$ cat src/rtl/nibble_serial_addsub_ctrl.sv
// nibble_serial_addsub_ctrl: adds or subtracts two N-bit signed operands through one 4-bit slice, one nibble per cycle, LSB first
module nibble_serial_addsub_ctrl #(
  parameter int NIBBLES = 4
) (
  input  logic                 clk,
  input  logic                 rst_n,
  input  logic                 in_valid,
  output logic                 in_ready,
  input  logic [4*NIBBLES-1:0] a,
  input  logic [4*NIBBLES-1:0] b,
  input  logic                 sub,
  output logic                 out_valid,
  input  logic                 out_ready,
  output logic [4*NIBBLES-1:0] sum,
  output logic                 overflow,
  output logic                 cout,
  output logic                 busy
);
  localparam int N = 4 * NIBBLES;
  localparam int IW = NIBBLES > 1 ? $clog2(NIBBLES) : 1;
  localparam logic [1:0] IDLE = 2'd0, RUN = 2'd1, DONE = 2'd2;
  localparam logic [IW-1:0] LAST = IW'(NIBBLES - 1);
  logic [1:0] state;
  logic [N-1:0] ra, rb;
  logic carry;
  logic [IW-1:0] idx;
  logic [NIBBLES-1:0][3:0] sq;
  logic [4:0] s;
  // operands shift right so the active nibble is always the low one
  assign s = {1'b0, ra[3:0]} + {1'b0, rb[3:0]} + {4'd0, carry};
  assign in_ready = state == IDLE;
  assign out_valid = state == DONE;
  assign busy = state != IDLE;
  assign sum = sq;
  always_ff @(posedge clk or negedge rst_n) begin
    if (!rst_n) begin
      state <= IDLE;
      ra <= '0;
      rb <= '0;
      carry <= 1'b0;
      idx <= '0;
      sq <= '0;
      overflow <= 1'b0;
      cout <= 1'b0;
    end else begin
      case (state)
        IDLE: if (in_valid) begin
          ra <= a;
          rb <= b ^ {N{sub}};
          carry <= sub;
          idx <= '0;
          state <= RUN;
        end
        RUN: begin
          sq[idx] <= s[3:0];
          carry <= s[4];
          ra <= ra >> 4;
          rb <= rb >> 4;
          idx <= idx == LAST ? '0 : idx + IW'(1);
          if (idx == LAST) begin
            cout <= s[4];
            overflow <= (ra[3] & rb[3] & ~s[3]) | (~ra[3] & ~rb[3] & s[3]);
            state <= DONE;
          end
        end
        DONE: if (out_ready) state <= IDLE;
        default: state <= IDLE;
      endcase
    end
  end
endmodule

$ cat config.mk
export PLATFORM = ihp-sg13g2
export DESIGN_NAME = nibble_serial_addsub_ctrl
export DESIGN_NICKNAME = d
export VERILOG_FILES = /design/src/rtl/nibble_serial_addsub_ctrl.sv
export SDC_FILE = /design/constraint.sdc
export NUM_CORES = 1
export LEC_CHECK = 0
export BUFFER_PORTS_ARGS = -buffer_cell sg13g2_buf_2
export CAP_MARGIN = 20
export CORE_UTILIZATION = 30
export CTS_BUF_LIST = sg13g2_buf_2 sg13g2_buf_4 sg13g2_buf_8
export DETAILED_ROUTE_END_ITERATION = 7
export PLACE_DENSITY_LB_ADDON = 0.12
export SYNTH_ARGS = -nofsm -noshare
export SYNTH_HDL_FRONTEND = slang
export SYNTH_SLANG_ARGS = --single-unit
$ cat constraint.sdc
create_clock -name clk -period 1.4 [get_ports clk]
set_input_delay 0.28 -clock clk [delete_from_list [all_inputs] [get_ports clk]]
set_output_delay 0.28 -clock clk [all_outputs]
set_load 0.01 [all_outputs]
==> metrics.md, run 1 <==
| Metric | Value |
|---|---|
| Post-route minimum period | around 1.2 ns |
| WL final | just over 9000 µm |
| GR Util All Layers | 4.98% |
| Setup_tns | 0 ns |
| Via total after detailed routing | ~2,000 |
| RR Endpoint | sum[7] |
| Fmax | 834 MHz |
| Post-synth top area cell | dfrbpq_1 |
| Iteration-0 DRC Markers | 65 |
| Max-Cap Viols | 0 |
| Initial antenna violation count | 0 |
| Seq/Total Area, Yosys | 55.2% |
| Slew Viols, Final | 0 |
| Die height | 163 µm |
| Yosys warning total | 1 |
| Length of routed Metal3 wiring | between 4000 and 5000 µm |
| Vias in the first global route | between 2,000 and 2,500 |
| Total CTS buffers | 9 |
| Mapped Nets | roughly 300 |
| Pleak | 0.658 µW |
| Chip width | 163 µm |
| CTS tree | done |
| Most common flop cell mapped by yosys | dfrbpq_1 |
| Area grow syn2layout | 16.4% |
| H-tree depth | 3 |
| VDD IR-drop max | 9130 µV |
| Post-DRT Antenna Nets | 0 |
| Crit path setup slack, layout | about 0.2 ns |
| Global-route wire length before repair | 14,500 µm |
| Post-synthesis register bit count | 55 |
| Taps Inserted | 0 |
| Placed cell areas | about 0.0055 mm² |
| Share of cells above drive strength 1 | 22.3% |
| Final Cell Area | approximately 0.0057 mm² |
| Clk sinks | between 50 and 60 |
| Crit Path Max Fanout | 4 |
| Clock insertion delay at the later pin of the skew report | around 0.24 ns |
| Syn Area/Cell | 18.9 µm² |
| Netlist cell types | 21 |
| Final core occ | 35.8% |
| Dpl hpwl | approximately 7200 µm |
| Io pins | 58 |
| Max clock buf depth | 2 |
| Core Box Area | 0.0159 mm² |
| Power Density | between 1000 and 1500 mW/mm² |
| Clock root buffer | buf_4 |
| Hold Path Sink | ra[15] |
| Period utilization | between 80% and 90% |
| # rows | 33 |
| Nets | roughly 380 |
| CTS Hold Bufs | 0 |
| Metal2 wire length | around 4800 µm |
| R2R setup slack | between 0.2 and 0.25 ns |
| N_diodes | 0 |
| Dpl cells | between 300 and 400 |
| Worst Path Required | approximately 1.5 ns |
| RSZ-0062 raised after global routing | false |
| Largest net degree at the start of global routing | 9 |
| Worst-path clk slew | roughly 0.05 ns |
| Post-CTS setup buffers | 0 |
| Endpoints failing hold | 0 |
| Initial Utilization | between 30% and 40% |
| Mapped cell area | about 0.0049 mm² |
| Area contributors post-synth | dfrbpq_1 (55%), mux2_1 (13%), xnor2_1 (5.9%) |
| Die Footprint | between 0.02 and 0.03 mm² |
| Min-delay src | a[15] |
| HP Class | input port to flop |
| Hold depth | 3 |
| FF-to-FF Start | rb[0] |
| Max-fanout violation count | 0 |
| Metal4 Wirelength | 58 µm |
| R2R cell count | 5 |
| Worst Skew | around 0.0080 ns |
| Routed vias/inst | 5.76 |
| Worst-margin pin slew | roughly 0.29 ns |
| Post-CTS sizing | 0 |
| Routed len/inst | ~27 µm |
| Final Wtd Congestion | around 0.48 |
| Outcome | finished, final reports clean |
| Final setup fails | 0 |
| Yosys top cell area share | a little under three fifths |
| DR top layer | Metal4 |
| IO buf count | 57 |
| DRT Pass-1 Iters | 4 |
| Post-placement setup slack | between 0.15 and 0.2 ns |
| Slew Limit Headroom | between 80% and 90% |
| Arr. time, crit path | between 1 and 1.5 ns |
| Synth Instances | around 260 |
| Critical path class | flop to flop |
| Non-filler cells in the finished layout | about 340 |
| Drc violations | 0 |
| Startpoint types | flop |
| Critical path capture point type | flop |
| Gr ovfl total | 0 |
-- cell type report --
cell class | instances | area, µm²
fillers | 1041 | 10200
flip-flops and latches | 55 | 2690
multi-input cells | 162 | 1940
repair buffers | 86 | 757
inverters | 28 | 152
clock buffers | 9 | 131
clock inverters | 1 | 5.44
-- cells in the mapped netlist, drive strengths merged (4+ instances only) --
| cell | instances |
|---|---|
| a22oi | 19 |
| a21o | 5 |
| nor2 | 19 |
| nand2b | 4 |
| xnor2 | 20 |
| xor2 | 4 |
| nand2 | 10 |
| a21oi | 20 |
| mux2 | 36 |
| buf | 13 |
| dfrbpq | 55 |
| inv | 28 |
| nor3 | 4 |
| o21ai | 10 |
-- worst max-delay path by stage --
stage	startpoint	endpoint	slack, ns
final	rb[0]	sum[7]	0.20
after global routing	rb[0]	sum[7]	0.06
after CTS	rb[0]	sum[7]	0.18
after detailed placement	carry	sum[7]	0.19
after global placement	rb[0]	sum[7]	0.24
after floorplan	sub	rb[10]	0.27
-- layout by cell type, fill, tap and decap left out, drive strengths merged, types with 2 or more instances in the layout --
| cell | instances |
|---|---|
| nand3 | 2 |
| nor2 | 19 |
| a21oi | 20 |
| a21o | 5 |
| a22oi | 19 |
| nand2b | 4 |
| o21ai | 10 |
| dfrbpq | 55 |
| xnor2 | 20 |
| nor2b | 3 |
| buf | 95 |
| nand2 | 10 |
| xor2 | 4 |
| inv | 29 |
| nor3 | 4 |
| and2 | 2 |
| mux2 | 36 |
| or2 | 3 |
-- flip-flops by register name, summed over array words and instances, names as in the netlist --
name / count
sum: 16
carry: 1
overflow: 1
rb: 16
state: 2
ra: 16
idx: 2
cout: 1
-- power breakdown --
group	internal [µW]	total [µW]	switching (µW)
Clock	240	579	339
Sequential	3160	3450	292
Combinational	1210	2350	1140
Total	4610	6380	1770
-- metal layers --
layer / up-vias / global-route usage, %
Metal1: 1082 / -
Metal2: 867 / 11.7
Metal3: 14 / 8.53
Metal4: 0 / 0
Metal5: - / 0
-- worst max-delay path: stages, from the launching register on --
cell and delay [ns]:
dfrbpq_1 0.22, o21ai_1 0.09, a21o_1 0.13, a221oi_1 0.27
xnor2_1 0.25, a21oi_1 0.10
-- stage by stage --
stage	hold WS (ns)	total power (µW)
2_1_floorplan	0.270	5100
3_3_place_gp	0.278	5890
3_5_place_dp	0.275	5910
4_1_cts	0.196	6490
5_1_grt	0.179	6880
6_report	0.212	6380
-- kinds of logic (layout without fill, tap and decap cells) --
group,count (synthesis),count (layout),synth area share [%]
buf+inv,41,124,5.05
flops,55,55,55.2
compound gates,55,55,11.4
simple gates,47,47,7.80
xor+xnor,24,24,7.14
mux,36,36,13.4
(Power assumes the default switching activity.)
==> run 2: changes to the inputs <==
Settings changed: BUFFER_PORTS_ARGS -buffer_cell sg13g2_buf_2 to unset, DONT_BUFFER_PORTS set to 1.
==> metrics.md, run 2 (same netlist as run 1, synthesis figures left out) <==
| Metric | Value |
|---|---|
| Area grow syn2layout | 3.57% (was 16.4%) |
| Dpl hpwl | 6600 µm (was 7240 µm) |
| Critical path capture point type | flop (unchanged) |
| N_diodes | 0 (unchanged) |
| Core Box Area | 0.0159 mm² (unchanged) |
| Critical path class | flop to flop (unchanged) |
| CP most frequent cell | o21ai_1 |
| HP Class | input port to asynchronous set/reset pin (was input port to flop) |
| Max-fanout violation count | 0 (unchanged) |
| # rows | 33 (unchanged) |
| FF-to-FF Start | rb[0] (unchanged) |
| Endpoints failing hold | 0 (unchanged) |
| Worst-margin pin slew | 0.264 ns (was 0.288 ns) |
| Share of cells above drive strength 1 | 4.40% (was 22.3%) |
| Final Wtd Congestion | 0.472 (was 0.480) |
| CTS tree | done (unchanged) |
| Initial antenna violation count | 0 (unchanged) |
| RR Endpoint | overflow (was sum[7]) |
| Worst-path clk slew | 0.05 ns (about the same) |
| Total CTS buffers | 9 (unchanged) |
| Clk sinks | 55 (unchanged) |
| Outcome | finished, final reports clean (unchanged) |
| Worst Path Required | 1.51 ns (about the same) |
| RSZ-0062 raised after global routing | false (unchanged) |
| Period utilization | 86.1% (was 85.6%) |
| Global-route wire length before repair | 13,500 µm (was 14,500 µm) |
| GR Util All Layers | 4.74% (was 4.98%) |
| Max-Cap Viols | 0 (unchanged) |
| R2R setup slack | 0.19 ns (was 0.20 ns) |
| Post-CTS sizing | 0 (unchanged) |
| H-tree depth | 3 (unchanged) |
| Die height | 163 µm (unchanged) |
| Nets | 311 (was 379) |
| IO buf count | 0 (was 57) |
| Post-DRT Antenna Nets | 0 (unchanged) |
| Fmax | 830 MHz (was 834 MHz) |
| Die Footprint | 0.0264 mm² (unchanged) |
| R2R cell count | 6 (was 5) |
| Chip width | 163 µm (unchanged) |
| Crit path largest cell delay | 0.22 ns (was 0.27 ns) |
| Post-route minimum period | 1.21 ns (was 1.20 ns) |
| Vias in the first global route | 1,913 (was 2,239) |
| Crit path setup slack, layout | 0.195 ns (was 0.201 ns) |
| Drc violations | 0 (unchanged) |
| Taps Inserted | 0 (unchanged) |
| CP startpoint | rb[0] (unchanged) |
| Post-CTS setup buffers | 0 (unchanged) |
| Setup_tns | 0 ns (unchanged) |
| Final setup fails | 0 (unchanged) |
| Via total after detailed routing | 1,740 (was 1,963) |
| Startpoint types | flop (unchanged) |
| Worst path cell trace | o21ai_1, a21o_1, a221oi_1, buf_1, mux2_2, o21ai_1 (was o21ai_1, a21o_1, a221oi_1, xnor2_1, a21oi_1) |
| Slew Viols, Final | 0 (unchanged) |
| Arr. time, crit path | 1.31 ns (about the same) |
| DRT Pass-1 Iters | 4 (unchanged) |
| Routed vias/inst | 6.37 (was 5.76) |
| Worst Skew | 0.00757 ns (was 0.00796 ns) |
| Filler instances | 1,025 (was 1,041) |
| Clock root buffer | buf_4 (unchanged) |
| Post-placement setup slack | 0.212 ns (was 0.193 ns) |
| Routed len/inst | 32.3 µm (was 26.9 µm) |
| Largest net degree at the start of global routing | 56 (was 9) |
| Crit Path Max Fanout | 4 (unchanged) |
| Iteration-0 DRC Markers | 76 (was 65) |
| Io pins | 58 (unchanged) |
| CTS Hold Bufs | 0 (unchanged) |
| Initial Utilization | 30.8% (unchanged) |
| Max clock buf depth | 2 (unchanged) |
| Slew Limit Headroom | 89.5% (was 88.5%) |
| Most frequent cells in the layout | dfrbpq_1 (55), mux2_1 (35), inv_1 (29) (was buf_2 (64), dfrbpq_1 (55), mux2_1 (35)) |
| Gr ovfl total | 0 (unchanged) |
| WL final | 8820 µm (was 9180 µm) |
| Clock insertion delay at the later pin of the skew report | 0.24 ns (about the same) |
| CP max-delay cell | dfrbpq_1 (was a221oi_1) |
| Commonest non-fill, non-tap cell in the layout | dfrbpq_1 (was buf_2) |
run 2: cell count changes in the layout (fill, tap and decap cells not counted), sizes merged:
cell	delta
buf	-68
run 2: worst max-delay path by stage:
| stage | endpoint | cells past startpoint |
|---|---|---|
| after floorplan | rb[10] | 6 |
| after global placement | overflow | 6 |
| after detailed placement | overflow | 6 |
| after CTS | overflow | 6 |
| after global routing | overflow | 6 |
| final | overflow | 6 |
run 2: metal layers:
layer / up-vias / track usage (%) / routed length, µm
Metal1: 943 / - / -
Metal3: 14 / 8.12 / 4170
Metal5: - / 0 / 0
Metal2: 783 / 11.2 / 4590
Metal4: 0 / 0 / 66
run 2: cell type report:
class                      count  area, µm²  share of cell area (%)
sequential                    55       2690                    53.3
multi-input combinational    162       1940                    38.4
inverter                      28        152                    3.01
timing repair buffer          18        132                    2.62
clock buffer                   9        131                    2.58
clock inverter                 1       5.44                   0.108
run 2: worst max-delay path: cells and delay by family, from the launching register on:
family          cells  cell delay (ns)
mux                 1             0.20
buf+inv             1             0.16
compound gates      4             0.50
flops               1             0.22
run 2: stage by stage:
step,std cells,cell area (µm²),hold WS (ns),util (%)
2_1_floorplan,258,4880,0.270,-
6_report,273,5060,0.155,31.9
4_1_cts,273,5060,0.142,31.9
3_5_place_dp,263,4920,0.286,31.0
3_3_place_gp,263,4920,0.281,31.0
5_1_grt,273,5060,0.125,31.9
Power of run 2 is left out: the tool's default activity adds up to more than one toggle a clock period on the data nets, which glitch-free logic cannot reach.
==> run 3: changes to the inputs <==
Settings changed: CORE_MARGIN set to 20, SLEW_MARGIN set to 20.
==> metrics.md, run 3 (same netlist as run 1, synthesis figures left out) <==
| Metric | Value |
|---|---|
| Total CTS buffers | 9 (unchanged) |
| N_diodes | 0 (unchanged) |
| Post-DRT Antenna Nets | 0 (unchanged) |
| Placed cell areas | 0.00491 mm² (was 0.00492 mm²) |
| Worst Setup EP | overflow (unchanged) |
| Share of cells above drive strength 1 | 4.80% (was 4.40%) |
| Final Wtd Congestion | 0.498 (was 0.472) |
| Worst-path clk slew | 0.06 ns (was 0.05 ns) |
| Iteration-0 DRC Markers | 49 (was 76) |
| Worst Path Required | 1.51 ns (about the same) |
| Endpoints failing hold | 0 (unchanged) |
| FF-to-FF Start | carry (was rb[0]) |
| Via total after detailed routing | 1,706 (was 1,740) |
| CTS Hold Bufs | 0 (unchanged) |
| Area grow syn2layout | 3.31% (was 3.57%) |
| Nets | 309 (was 311) |
| Routed len/inst | 32.9 µm (was 32.3 µm) |
| Routed vias/inst | 6.30 (was 6.37) |
| Chip width | 168 µm (was 163 µm) |
| Largest net degree at the start of global routing | 56 (unchanged) |
| Worst Skew | 0.00775 ns (was 0.00757 ns) |
| DRT Pass-1 Iters | 4 (unchanged) |
| GR Util All Layers | 4.46% (was 4.74%) |
| RR Endpoint | overflow (unchanged) |
| Clock root buffer | buf_4 (unchanged) |
| Clock insertion delay at the later pin of the skew report | 0.24 ns (about the same) |
| Post-CTS setup buffers | 0 (unchanged) |
| Max-Cap Viols | 0 (unchanged) |
| Die height | 168 µm (was 163 µm) |
| Max-fanout violation count | 0 (unchanged) |
| R2R cell count | 6 (unchanged) |
| Arr. time, crit path | 1.32 ns (was 1.31 ns) |
| Fmax | 821 MHz (was 830 MHz) |
| WL final | 8910 µm (was 8820 µm) |
| Crit Path Max Fanout | 4 (unchanged) |
| Io pins | 58 (unchanged) |
| IO buf count | 0 (unchanged) |
| Startpoint types | flop (unchanged) |
| Commonest non-fill, non-tap cell in the layout | dfrbpq_1 (unchanged) |
| Max clock buf depth | 2 (unchanged) |
| Setup_tns | 0 ns (unchanged) |
| H-tree depth | 3 (unchanged) |
| R2R setup slack | 0.18 ns (was 0.19 ns) |
| Post-route minimum period | 1.22 ns (was 1.21 ns) |
| Clk sinks | 55 (unchanged) |
| Final setup fails | 0 (unchanged) |
| Gr ovfl total | 0 (unchanged) |
| RSZ-0062 raised after global routing | false (unchanged) |
| Post-CTS sizing | 0 (unchanged) |
| CTS tree | done (unchanged) |
| Hold WS | 0.146 ns (was 0.155 ns) |
| Worst-margin pin slew | 0.269 ns (was 0.264 ns) |
| Most frequent cells in the layout | dfrbpq_1 (55), mux2_1 (35), inv_1 (29) (unchanged) |
| Taps Inserted | 0 (unchanged) |
| # rows | 33 (unchanged) |
| CP startpoint | carry (was rb[0]) |
| Critical path capture point type | flop (unchanged) |
| Slew Limit Headroom | 89.3% (was 89.5%) |
| Vias in the first global route | 1,856 (was 1,913) |
| Initial antenna violation count | 0 (unchanged) |
| Global-route wire length before repair | 13,500 µm (about the same) |
| Slew Viols, Final | 0 (unchanged) |
| Dpl hpwl | 6620 µm (was 6600 µm) |
| Core Box Area | 0.0159 mm² (unchanged) |
| Critical path class | flop to flop (unchanged) |
| Initial Utilization | 30.8% (unchanged) |
| Outcome | finished, final reports clean (unchanged) |
| Final Cell Area | 0.00504 mm² (was 0.00506 mm²) |
| Die Footprint | 0.0281 mm² (was 0.0264 mm²) |
| Period utilization | 87.0% (was 86.1%) |
| Drc violations | 0 (unchanged) |
| HP Class | input port to asynchronous set/reset pin (unchanged) |
==> run 3: changes by cell type in the layout (fill, tap and decap cells not counted), sizes merged <==
| cell | before | now |
|---|---|---|
| buf | 27 | 25 |
==> run 3: per-stage QoR <==
step	std cells	worst slack, ns	utilization, %
3_3_place_gp	261	0.241	30.9
6_report	271	0.182	31.8
4_1_cts	271	0.181	31.8
3_5_place_dp	261	0.208	30.9
2_1_floorplan	258	0.274	-
5_1_grt	271	0.111	31.8
==> run 3: worst max-delay path: stages, from the launching register on <==
cell,delay (ns)
dfrbpq_1,0.22
nand2_1,0.08
a21o_1,0.14
a221oi_1,0.22
buf_1,0.16
mux2_2,0.19
o21ai_1,0.07
==> run 3: worst min-delay path by stage <==
stage	start	endpoint	slack [ns]	cells past startpoint
3_5_place_dp	rb[8]	rb[8]	0.29	2
2_1_floorplan	rb[10]	rb[10]	0.27	2
3_3_place_gp	rb[10]	rb[10]	0.28	2
6_report	rst_n	cout	0.15	0
5_1_grt	a[15]	ra[15]	0.13	2
4_1_cts	a[12]	ra[12]	0.13	2
==> run 3: final cells by class <==
type	count	area, µm²
Fill cell	1050	10800
Sequential cell	55	2690
Multi-Input combinational cell	162	1940
Inverter	28	152
Clock buffer	9	131
Timing Repair Buffer	16	120
Clock inverter	1	5.44
==> run 3: routing by layer <==
layer   track usage (%)  vias up  wire length [µm]
Metal2             10.8      752              4800
Metal4                0        0                48
Metal1                -      940                 -
Metal5                0        -                 0
Metal3             7.42       14              4060
Power of run 3 is left out for the same reason.
